### config.mk
export PLATFORM = asap7
export DESIGN_NAME = inst_fetch_queue
export DESIGN_NICKNAME = d
export VERILOG_FILES = /design/src/rtl/inst_fetch_queue.sv
export SDC_FILE = /design/constraint.sdc
export NUM_CORES = 1
export LEC_CHECK = 0
export ABC_AREA = 1
export ABC_CLOCK_PERIOD_IN_PS = 790
export BUFFER_PORTS_ARGS = -buffer_cell BUFx4_ASAP7_75t_R
export CORE_MARGIN = 0.5
export CORE_UTILIZATION = 40
export CORNER = BC
export DETAILED_ROUTE_END_ITERATION = 8
export GPL_TIMING_DRIVEN = 1
export PLACE_DENSITY = 0.7
export REMOVE_ABC_BUFFERS = 1
export SYNTH_ARGS = -nofsm -noshare
export SYNTH_HDL_FRONTEND = slang
export SYNTH_SLANG_ARGS = --single-unit
### constraint.sdc
# times in ps, capacitances in fF
create_clock -name clk -period 790 [get_ports clk]
set_clock_uncertainty 20 [all_clocks]
set_input_delay 118.5 -clock clk [delete_from_list [all_inputs] [get_ports clk]]
set_output_delay 118.5 -clock clk [all_outputs]
set_load 2 [all_outputs]
### src/rtl/inst_fetch_queue.sv
// Instruction prefetch queue: issues sequential fetches ahead of decode and buffers {pc, inst}.
// Kept response is visible one cycle after its edge; issue stalls once buffered + in-flight reaches DEPTH.
module inst_fetch_queue #(
  parameter int unsigned DEPTH    = 4,
  parameter logic [31:0] RESET_PC = 32'h0000_0000
) (
  input  logic        clk,
  input  logic        rst,
  output logic        imem_req_valid,
  input  logic        imem_req_ready,
  output logic [31:0] imem_req_addr,
  input  logic        imem_rsp_valid,
  input  logic [31:0] imem_rsp_inst,
  input  logic        redirect_valid,
  input  logic [31:0] redirect_pc,
  output logic        out_valid,
  input  logic        out_ready,
  output logic [31:0] out_pc,
  output logic [31:0] out_pc_plus4,
  output logic [31:0] out_inst
);

  localparam int unsigned AW = (DEPTH > 1) ? $clog2(DEPTH) : 1;
  localparam int unsigned CW = AW + 1;
  typedef logic [CW-1:0] cnt_t;
  localparam logic [CW:0] DEPTH_R = (CW+1)'(DEPTH);

  logic [31:0]   fetch_pc_q, fetch_pc_d;
  logic [31:0]   rsp_pc_q, rsp_pc_d;
  logic [AW-1:0] rd_ptr_q, rd_ptr_d;
  logic [AW-1:0] wr_ptr_q, wr_ptr_d;
  cnt_t          count_q, count_d;
  cnt_t          inflight_q, inflight_d;
  cnt_t          drop_q, drop_d;

  logic [31:0]   pc_mem   [DEPTH];
  logic [31:0]   inst_mem [DEPTH];

  logic [CW:0]   reserved;
  logic          req_fire;
  logic          push;
  logic          pop;
  logic          head_vld;
  logic [31:0]   head_pc;

  // Slots are reserved at issue time, so a kept response always has room.
  assign reserved       = {1'b0, count_q} + {1'b0, inflight_q};
  assign imem_req_valid = rst && !redirect_valid && (reserved < DEPTH_R);
  assign imem_req_addr  = fetch_pc_q;
  assign req_fire       = imem_req_valid && imem_req_ready;

  assign push     = imem_rsp_valid && (drop_q == '0) && !redirect_valid;
  assign head_vld = (count_q != '0);
  assign head_pc  = pc_mem[rd_ptr_q];

  assign out_valid    = head_vld && !redirect_valid;
  assign out_pc       = head_vld ? head_pc : '0;
  assign out_pc_plus4 = head_vld ? head_pc + 32'd4 : '0;
  assign out_inst     = head_vld ? inst_mem[rd_ptr_q] : '0;
  assign pop          = out_valid && out_ready;

  always_comb begin
    fetch_pc_d = fetch_pc_q;
    rsp_pc_d   = rsp_pc_q;
    rd_ptr_d   = rd_ptr_q;
    wr_ptr_d   = wr_ptr_q;
    count_d    = count_q;
    inflight_d = inflight_q;
    drop_d     = drop_q;

    if (redirect_valid) begin
      // Everything still outstanding belongs to the old path; a response landing now is dropped too.
      fetch_pc_d = redirect_pc;
      rsp_pc_d   = redirect_pc;
      rd_ptr_d   = '0;
      wr_ptr_d   = '0;
      count_d    = '0;
      inflight_d = inflight_q - cnt_t'(imem_rsp_valid);
      drop_d     = inflight_q - cnt_t'(imem_rsp_valid);
    end else begin
      if (req_fire) begin
        fetch_pc_d = fetch_pc_q + 32'd4;
      end
      inflight_d = inflight_q + cnt_t'(req_fire) - cnt_t'(imem_rsp_valid);
      if (imem_rsp_valid && (drop_q != '0)) begin
        drop_d = drop_q - cnt_t'(1);
      end
      if (push) begin
        wr_ptr_d = wr_ptr_q + AW'(1);
        rsp_pc_d = rsp_pc_q + 32'd4;
      end
      if (pop) begin
        rd_ptr_d = rd_ptr_q + AW'(1);
      end
      count_d = count_q + cnt_t'(push) - cnt_t'(pop);
    end
  end

  always_ff @(posedge clk or negedge rst) begin
    if (!rst) begin
      fetch_pc_q <= RESET_PC;
      rsp_pc_q   <= RESET_PC;
      rd_ptr_q   <= '0;
      wr_ptr_q   <= '0;
      count_q    <= '0;
      inflight_q <= '0;
      drop_q     <= '0;
    end else begin
      fetch_pc_q <= fetch_pc_d;
      rsp_pc_q   <= rsp_pc_d;
      rd_ptr_q   <= rd_ptr_d;
      wr_ptr_q   <= wr_ptr_d;
      count_q    <= count_d;
      inflight_q <= inflight_d;
      drop_q     <= drop_d;
    end
  end

  // Entry storage needs no reset; count gates every read.
  always_ff @(posedge clk) begin
    if (push) begin
      pc_mem[wr_ptr_q]   <= rsp_pc_q;
      inst_mem[wr_ptr_q] <= imem_rsp_inst;
    end
  end

endmodule

# After elaboration in Yosys (flattened, before gate mapping)
# Memories as Yosys holds them, arrays and structs flattened.
# Cells that the tools add are included.
[word_totals]
register_bits = 77
ramBits = 256
inputBits = 70
out_inout_bits = 130
elab_cells = 55
memories = 2
[memory_table]
columns = ["name", "depth", "word_bits", "rd", "rd_ports_with_merged_regs", "write_ports", "line_no", "source"]
rows = [
  ["inst_mem", 4, 32, 1, 0, 1, "37", "logic [31:0] inst_mem [DEPTH];"],
  ["pc_mem", 4, 32, 1, 0, 1, "36", "logic [31:0] pc_mem [DEPTH];"],
]
[classes]
add_sub_neg = 12
order_cmp = 1
mux = 17
reduce_logical = 16
[ops]
columns = ["operator", "count"]
rows = [
  ["$mux 32", 7],
  ["$add 32x3->32 const B", 3],
  ["$mux 3", 4],
  ["$sub 3x1->3", 3],
  ["$logic_and 1x1->1", 8],
  ["$mux 2", 4],
  ["$reduce_bool 2->1", 4],
  ["$add 3x1->3", 2],
  ["$reduce_bool 3->1", 2],
  ["$add 2x1->2 const B", 2],
  ["$add 3x3->4", 1],
  ["$lt 4x3->1 const B", 1],
  ["$logic_not 3->1", 1],
  ["$sub 3x1->3 const B", 1],
  ["$mux 1", 2],
  ["$logic_not 1->1", 1],
]

# Longest topological paths before layout
# Gate-level depths: netlist (run 1).
[logic_depth]
ltp_word = 7
mapped_depth = 14
mapped_depth_nobuf = 12

# Worst setup path before layout (run 1)
# Ideal clock, no wire load.
[synth_path]
kind = "reg2out"
from = "register rd_ptr_q[0]"
to = "output port out_pc_plus4[29]"
t_arrival_ps = 227.7
t_required_ps = 651.5
setup_slack_ps = 423.8
path_stages_with_launch = 13
n_path_buf = 1
cell_sequence = "DFFASRHQNx1 -> INVx3 -> BUFx6f -> NOR2x1 -> OAI21x1 -> INVx1 -> NOR2x1 -> NOR2x1 -> NAND2x1 -> NOR2x1 -> NAND2x1 -> OR2x2 -> AOI21x1"
[synth_between]
elab_chain_len = 3
[synth_rtl]
columns = ["element", "line_no", "source"]
rows = [
  ["from (decl)", "30", "logic [AW-1:0] rd_ptr_q, rd_ptr_d;"],
  ["from (signal assigned)", "111", "rd_ptr_q <= rd_ptr_d;"],
  ["$mem_v2 4x32", "n/a", ""],
  ["$add 32x3->32", "58", "assign out_pc_plus4 = head_vld ? head_pc + 32'd4 : '0;"],
  ["$mux 32", "58", ""],
  ["to (decl)", "19", "output logic [31:0] out_pc_plus4,"],
]
# No other way between the ends.

# Worst setup path after layout (run 1)
[layout_path]
from = "register rd_ptr_q[1]"
to = "output port out_pc_plus4[17]"
# The elaborated chain is that of the path after synthesis.

==> results of run 1 <==
layer usage:
layer	vias up	routed length, um
M1	7159	-
M2	10234	2480
M3	1057	2650
M4	100	564
M5	0	109
M6	0	0
M7	-	0
area by class of cell:
cell class              instances  area share (%)
flip-flops and latches        331            34.9
repair buffers                211            7.38
tie cells                      75            1.11
inverters                     155            2.35
well taps                     238            2.35
clock buffers                  28            2.45
clock inverters                 2           0.227
multi-input cells            1494            49.3
through the flow:
step                      TNS [ps]  instances  hold slack, ps
after floorplan              -4552       2055            16.8
after global placement           0       2503            18.4
after detailed placement         0       2503            19.3
after CTS                        0       2533            19.7
after global routing             0       2534            22.0
final                            0       2534            20.4
logic make-up after synthesis:
group           count (synthesis)  share of synthesized area [%]
buf+inv                       287                           6.80
fa+ha+maj                       2                          0.153
simple gates                  768                           26.5
compound gates                691                           25.9
flops                         331                           38.7
xor+xnor                       33                           1.98
other cells                     1                         0.0164
Yosys cell counts (12+ instances only):
cell type,number,share of area (%)
AOI21x1,62,2.7
OA21x2,154,5.9
BUFx3,24,0.79
NOR2x1,356,12
OR4x1,19,0.73
XOR2x2,31,1.9
NAND2x1,239,7.8
AND2x2,56,1.8
AO21x1,341,11
NAND2x2,12,0.66
NAND3x1,14,0.84
DFFHQNx1,256,28
OAI21x1,111,4.9
AND3x1,37,1.2
BUFx2,93,2.5
INVx1,147,2.4
DFFASRHQNx1,75,11
NOR2x2,14,0.77
power breakdown:
part	internal [W]	leakage [nW]	switching [W]
registers	0.000888	42.9	0.000142
clock network	0.000258	7.32	0.000225
logic	0.000758	126	0.000833
total	0.00190	176	0.00120
state kept, by name, indices dropped and copies added, names as in the netlist:
| register | cells |
|---|---|
| inst_mem | 128 |
| drop_q | 3 |
| rsp_pc_q | 31 |
| rd_ptr_q | 2 |
| wr_ptr_q | 2 |
| imem_req_addr | 31 |
| inflight_q | 3 |
| pc_mem | 128 |
| count_q | 3 |
worst paths after layout:
check / endpoint / start
max in group asynchronous: rsp_pc_q[21]$_DFFE_PN0P_ / rst
worst max register to register: inst_mem[3][9]$_DFFE_PP_ / drop_q[1]$_DFFE_PN0P_
worst min-delay path: drop_q[1]$_DFFE_PN0P_ / drop_q[1]$_DFFE_PN0P_
worst max-delay path: out_pc_plus4[17] / rd_ptr_q[1]$_DFFE_PN0P_
worst min register to register: drop_q[1]$_DFFE_PN0P_ / drop_q[1]$_DFFE_PN0P_
min in group asynchronous: imem_req_addr[2]$_DFFE_PN0P_ / rst
layout by cell type (no fill, tap or decap), drive strengths merged, types with 15 or more instances in the layout:
cell type / Yosys / routed
OA21: 154 / 154
NAND3: 15 / 15
NAND2: 251 / 251
NOR2: 370 / 370
AND2: 56 / 56
INV: 155 / 155
DFFASRHQN: 75 / 75
OR4: 19 / 19
AND3: 38 / 38
BUF: 132 / 239
AO21: 341 / 341
TIEHI: 1 / 75
OAI21: 111 / 111
DFFHQN: 256 / 256
AOI21: 62 / 62
XOR2: 31 / 31
==> metrics.txt, run 1 <==
slowest cell on the critical path=DFFASRHQNx1; FF+latch count, synth=331; CTS buffer count=18; grt peak-use layer=M2; ANT cells=0; Syn Area/Cell=0.126 um^2; PD cells=10,500 nW/um^2; postcts setup bufs=0; ys flop type=DFFHQNx1; Final setup viols=0; crit end category=output port; core area=661 um^2; H-tree depth=1; Layout Cell Area excl Fill=296 um^2; Yosys warnings=1; Max Clock Freq=1.68 GHz; number of global-route vias before repair=16,476; CP top delay family=simple AND/OR/NAND/NOR gates; Die H=26.8 um; port bufs=199; critical path launch point type=flop; CP peak stage delay=107 ps; post-layout util=44.7%; Row Count=95; detailed placement HPWL=3990 um; M2 Resource Use GR=25.3%; sequential-to-total area share from yosys stat=38.7%; Hold WC Path Type=flop to flop; Max Cap Viol=0; final worst slack=195 ps; VDD IR max=0.00369 V; Clock Path Buffers=3; final hold vios=0; Max-slew headroom=9.93%; Distinct cells, synth=44; CP Data Arrival Time=457 ps; clock root cell=BUFx8; area of the mapped netlist=267 um^2; fraction of layout cells with a size suffix above 1=23.2%; CTS tree=done; FF-to-FF path depth=7; Worst Path Max Fanout=51; fin nets=2,358; Vias/cell=7.32; Global Route M4 Usage=1.98%; DP Worst Slack=271 ps; Leakage=176 nW; Seq. cell area=103 um^2; combined area of the multi-input logic cells=146 um^2; Avg WL per Cell=2.29 um; worst skew pair latency=68 ps; count of pins over their slew limit=0; DRT iter0 DRCs=340; Synth Instances=2,113; total power draw=0.00310 W; CTS resizes=0; Area Growth Syn to Fin=10.9%; GRT overflow=0; routing usage on M3=17.8%; first-pass GRT wire length=8980 um; largest net degree at the start of global routing=129; status=finished clean; Top Ports=200; worst path buffer plus inverter count=2; via count=18,550; Final Cycle Share=75.3%; DRT Pass-1 Iters=4; Die ar.=719 um^2; Worst Tran Pin Value=288 ps; die width=26.8 um; clk sinks=331; Detail Route Antenna Nets=0; Worst EP required=652 ps; number of cells on the worst hold path=1; fill count=3,177; async set-or-reset flop fraction in the synthesized netlist=22.7%; stages on the worst setup path=11; GP Congestion=0.559; Tot GR Track Use=9.49%; placed cell area=287 um^2; RSZ-0062 raised after global routing=no; fin crit period=595 ps; r2r setup slk=404 ps; crit path cell chain=BUFx3, OAI21x1, NOR2x1, NOR2x1, NAND2x2, NOR2x1, NAND2x2, NOR2x2, NAND2x2, AND3x2, BUFx4; DR DRC count=0; initial core utilization=40.4%; hold buffers post-CTS=0; final WL=5800 um; clock slew at reported path FFs=17 ps; worst setup path category=flop to output port
Power figures use the tool's default switching activity.
==> run 2, diff against run 1 <==
--- a/config.mk
+++ b/config.mk
@@ -6,7 +6,7 @@
 export NUM_CORES = 1
 export LEC_CHECK = 0
 export ABC_AREA = 1
-export ABC_CLOCK_PERIOD_IN_PS = 790
+export ABC_CLOCK_PERIOD_IN_PS = 610
 export BUFFER_PORTS_ARGS = -buffer_cell BUFx4_ASAP7_75t_R
 export CORE_MARGIN = 0.5
 export CORE_UTILIZATION = 40
==> constraint.sdc (replaced) <==
# times in ps, capacitances in fF
create_clock -name clk -period 610 [get_ports clk]
set_clock_uncertainty 20 [all_clocks]
set_input_delay 91.5 -clock clk [delete_from_list [all_inputs] [get_ports clk]]
set_output_delay 91.5 -clock clk [all_outputs]
set_load 2 [all_outputs]
==> run 2 against run 1 <==
Design area increased by 0.27%; non-clock buffer count rose by 10; combinational power is 32% higher; die area unchanged; global-route usage up 0.27 points; flip-flop and latch count did not move; first-iteration DRC count is 16% higher; clock power grew 32%.
==> metrics.txt, run 2 (synthesized netlist as in run 1, its figures left out) <==
status=finished clean; commonest non-fill, non-tap cell in the layout=NOR2x1; Max Cap Viol=0; Max Clock Freq=1.90 GHz; initial core utilization=40.4%; worst skew pair latency=67 ps; crit path cell chain=BUFx6f, NAND2x1, AOI21x1, NOR2x1, NOR2x1, NAND2x1, NOR2x1, NAND2x1, NOR2x1, NOR2x1, NOR2x1, BUFx4; Worst EP required=499 ps; fill count=3,341; clk sinks=331; critical path launch point type=flop; r2r endpoint=pc_mem[3][14]$_DFFE_PP_; Placed Cells=2,514; core area=661 um^2; final worst slack=83.9 ps; Die ar.=719 um^2; Row Count=95; number of global-route vias before repair=17,250; Worst Tran Pin Value=312 ps; FF-to-FF path depth=7; worst setup path category=flop to output port; Clock Path Buffers=3; Top Ports=200; Avg WL per Cell=2.32 um; via count=18,879; VDD IR max=0.00520 V; Hold WC Path Type=input pin to asynchronous set/reset pin; DP Worst Slack=170 ps; Worst Path Max Fanout=128; detailed placement HPWL=4100 um; M4 routed WL=503 um; final hold vios=0; ANT cells=0; CP Data Arrival Time=415 ps; r2r setup slk=227 ps; clock root cell=BUFx8; CTS resizes=0; Layout Cell Area excl Fill=296 um^2; first-pass GRT wire length=9260 um; worst r2r src=drop_q[1]$_DFFE_PN0P_; Largest regs=inst_mem x128, pc_mem x128; hold slack=6.31 ps; Finished Layout Cells=2,547; DRT M2 WL=2540 um; most used cell, CP=NOR2x1; H-tree depth=1; clock slew at reported path FFs=15 ps; Detail Route Antenna Nets=0; Tot GR Track Use=9.75%; GRT overflow=0; post-layout util=44.9%; postcts setup bufs=0; largest net degree at the start of global routing=129; port bufs=199; Leakage=177 nW; final WL=5920 um; DRT Pass-1 Iters=4; GP Congestion=0.575; M3 WL=2770 um; CP peak stage delay=51 ps; slowest cell on the critical path=DFFASRHQNx1; fin crit period=526 ps; Die H=26.8 um; fraction of layout cells with a size suffix above 1=23.6%; PD cells=13,700 nW/um^2; DRT iter0 DRCs=394; CTS buffer count=19; Max-slew headroom=2.36%; DR DRC count=0; Final setup viols=0; fin nets=2,369; Vias/cell=7.41; die width=26.8 um; RSZ-0062 raised after global routing=no; count of pins over their slew limit=0; placed cell area=288 um^2; Final Cycle Share=86.3%; Area Growth Syn to Fin=11.1%; hold buffers post-CTS=0; most frequent cells in the layout=356 x NOR2x1, 341 x AO21x1, 256 x DFFHQNx1, 238 x NAND2x1, 199 x BUFx4; crit end category=output port; CTS tree=done
[run 2: changes by cell type in the layout (fill, tap and decap cells not counted)]
cell / change
INVx4: +1
BUFx6f: +2
INVx3: +1
BUFx3: +9
CKINVDCx6p67: -1
INVx5: +1
INVx6: +2
BUFx8: -2
BUFx12: +1
BUFx16f: -1
[run 2: critical path, delay by kind of cell (launching register included)]
| kind | cells | cell delay (ps) |
|---|---|---|
| and+or+nand+nor | 9 | 156 |
| AOI/OAI and AO/OA | 1 | 19 |
| buffers and inverters | 2 | 62 |
| DFF | 1 | 51 |
[run 2: routing by layer]
layer | share of wire [%] | global-route usage, % | vias to the layer above
M1 | - | - | 7183
M2 | 43 | 25.6 | 10525
M3 | 47 | 19.0 | 1054
M4 | 8.5 | 1.70 | 117
M5 | 1.8 | 1.24 | 0
M6 | 0 | 0 | 0
M7 | 0 | 0 | -
[run 2: stage by stage]
stage                     setup TNS [ps]  total power, W
after global routing                   0         0.00420
after floorplan                   -19290         0.00306
after CTS                              0         0.00406
after detailed placement               0         0.00343
after global placement                 0         0.00342
final                                  0         0.00407
[run 2: report_power, final]
part / switching [W] / internal (W)
Clock: 0.000302 / 0.000334
Combinational: 0.00109 / 0.00100
Sequential: 0.000181 / 0.00115
Total: 0.00158 / 0.00249
[run 2: area by class of cell]
class | instances | area, um^2 | area share [%]
inverter | 155 | 6.95 | 2.35
clock inverter | 6 | 0.816 | 0.275
multi-input combinational | 1494 | 146 | 49.1
tie | 75 | 3.28 | 1.11
clock buffer | 27 | 7.13 | 2.41
tap | 238 | 6.94 | 2.34
timing repair buffer | 221 | 22.6 | 7.62
sequential | 331 | 103 | 34.8
[run 2: how the worst max path moves through the flow]
stage | depth (start not counted) | slack (ps) | start | to
2_1_floorplan | 11 | -278 | rd_ptr_q[0]$_DFFE_PN0P_ | out_pc_plus4[19]
3_3_place_gp | 13 | 178 | rd_ptr_q[0]$_DFFE_PN0P_ | out_pc_plus4[30]
3_5_place_dp | 12 | 170 | rd_ptr_q[0]$_DFFE_PN0P_ | out_pc_plus4[29]
4_1_cts | 12 | 95 | rd_ptr_q[0]$_DFFE_PN0P_ | out_pc_plus4[19]
5_1_grt | 12 | 68 | rd_ptr_q[0]$_DFFE_PN0P_ | out_pc_plus4[31]
6_report | 12 | 84 | rd_ptr_q[0]$_DFFE_PN0P_ | out_pc_plus4[30]
==> run 3, diff against run 2 <==
--- a/config.mk
+++ b/config.mk
@@ -11,10 +11,10 @@
 export CORE_MARGIN = 0.5
 export CORE_UTILIZATION = 40
 export CORNER = BC
+export CTS_BUF_LIST = BUFx2_ASAP7_75t_R BUFx4_ASAP7_75t_R BUFx8_ASAP7_75t_R
 export DETAILED_ROUTE_END_ITERATION = 8
 export GPL_TIMING_DRIVEN = 1
 export PLACE_DENSITY = 0.7
-export REMOVE_ABC_BUFFERS = 1
 export SYNTH_ARGS = -nofsm -noshare
 export SYNTH_HDL_FRONTEND = slang
 export SYNTH_SLANG_ARGS = --single-unit
==> run 3 against run 2 <==
First-iteration DRC count fell by 1.3%; total power up 1.8%; largest power group unchanged; cell count up 1.5%; sequential share of layout area down 0.33 points; global-route usage about the same; sequential power hardly changed; clock-buffer cell count up 36; largest cell class unchanged; wire length decreased by 0.90%; worst setup slack got worse by 29 ps; flip-flop and latch count is the same.
==> metrics.txt, run 3 (synthesized netlist as in run 1, its figures left out) <==
largest net degree at the start of global routing=129; Final Cycle Share=90.9%; CTS resizes=0; port bufs=199; fin crit period=555 ps; Avg WL per Cell=2.27 um; initial core utilization=40.4%; CP peak stage delay=50 ps; Worst EP required=499 ps; status=finished clean; first-pass GRT wire length=9210 um; crit path cell chain=BUFx6f, NAND2x1, AOI21x1, INVx1, NAND2x1, NAND2x1, NOR2x2, NAND2x2, NOR2x1, AO21x1, NOR2x2, BUFx4; core area=661 um^2; most frequent cells in the layout=356 x NOR2x1, 341 x AO21x1, 256 x DFFHQNx1, 238 x NAND2x1, 199 x BUFx4; postcts setup bufs=0; worst path buffer plus inverter count=3; H-tree depth=2; Area Growth Syn to Fin=12.2%; crit end category=output port; commonest non-fill, non-tap cell in the layout=NOR2x1; clock root cell=BUFx8; worst skew pair latency=67 ps; Row Count=95; Final setup viols=0; final worst slack=55.2 ps; RSZ-0062 raised after global routing=no; Setup crit start=rd_ptr_q[0]$_DFFE_PN0P_; VDD IR max=0.00418 V; DR DRC count=0; Max Clock Freq=1.80 GHz; fraction of layout cells with a size suffix above 1=24.7%; CP top delay family=simple AND/OR/NAND/NOR gates; DRT iter0 DRCs=389; final hold vios=0; number of global-route vias before repair=17,284; Worst Path Max Fanout=128; ANT cells=0; Hold WC Path Type=flop to flop; count of pins over their slew limit=0; DRT Pass-1 Iters=4; Top Ports=200; setup_tns=0 ps; Tot GR Track Use=9.75%; Worst Tran Pin Value=281 ps; Clock Path Buffers=3; CTS tree=done; CTS buffer count=41; worst setup path category=flop to output port; GP Congestion=0.562; fill count=3,325; detailed placement HPWL=4020 um; most used cell, CP=NAND2x1; hold buffers post-CTS=0; clock slew at reported path FFs=12 ps; fin nets=2,386; Die H=26.8 um; Detail Route Antenna Nets=0; Vias/cell=7.28; Max Cap Viol=0; Largest regs=inst_mem x128, pc_mem x128; Max-slew headroom=12.3%; via count=18,818; Leakage=179 nW; critical path launch point type=flop; die width=26.8 um; DP Worst Slack=167 ps; critical hold path startpoint=drop_q[1]$_DFFE_PN0P_; worst r2r src=drop_q[1]$_DFFE_PN0P_; slowest cell on the critical path=DFFASRHQNx1; clk sinks=331; PD cells=13,800 nW/um^2; total power draw=0.00414 W; final WL=5870 um; CP Data Arrival Time=443 ps; GRT overflow=0; Die ar.=719 um^2
## run 3: layer usage
layer	vias to the layer above	routed length, um	GRT usage (%)
M3	1101	2680	18.4
M6	0	0	0
M7	-	0	0
M1	7238	-	-
M4	163	546	2.17
M2	10316	2500	25.4
M5	0	137	1.86
## run 3: through the flow
step | std cells | hold slack [ps] | area, um^2 | util [%]
5_1_grt | 2585 | 20.7 | 299 | 45.3
4_1_cts | 2585 | 19.5 | 299 | 45.3
6_report | 2585 | 21.3 | 299 | 45.3
3_3_place_gp | 2509 | 18.8 | 289 | 43.7
3_5_place_dp | 2509 | 19.6 | 289 | 43.7
2_1_floorplan | 2187 | 16.8 | 270 | -
## run 3: path summary, 6_finish.rpt
check                      cells past startpoint  slack, ps                             to
max in group asynchronous                      1        498  imem_req_addr[21]$_DFFE_PN0P_
min in group asynchronous                      1         26   imem_req_addr[1]$_DFFE_PN0P_
max reg2reg                                    7        243       inst_mem[1][4]$_DFFE_PP_
min reg2reg                                    1         21          drop_q[1]$_DFFE_PN0P_
max                                           12         55               out_pc_plus4[19]
min                                            1         21          drop_q[1]$_DFFE_PN0P_
## run 3: layout make-up
class | count | area (um^2) | share of cell area (%)
Inverter | 155 | 6.95 | 2.32
Tap cell | 238 | 6.94 | 2.32
Multi-Input combinational cell | 1494 | 146 | 48.7
Clock inverter | 13 | 0.904 | 0.302
Sequential cell | 331 | 103 | 34.4
Timing Repair Buffer | 216 | 22.7 | 7.58
Clock buffer | 63 | 9.80 | 3.27
Tie cell | 75 | 3.28 | 1.10
## run 3: power breakdown
| part | internal (W) | leakage (nW) | switching [W] |
|---|---|---|---|
| registers | 0.00115 | 42.9 | 0.000183 |
| clock network | 0.000410 | 8.87 | 0.000315 |
| logic | 0.00100 | 128 | 0.00108 |
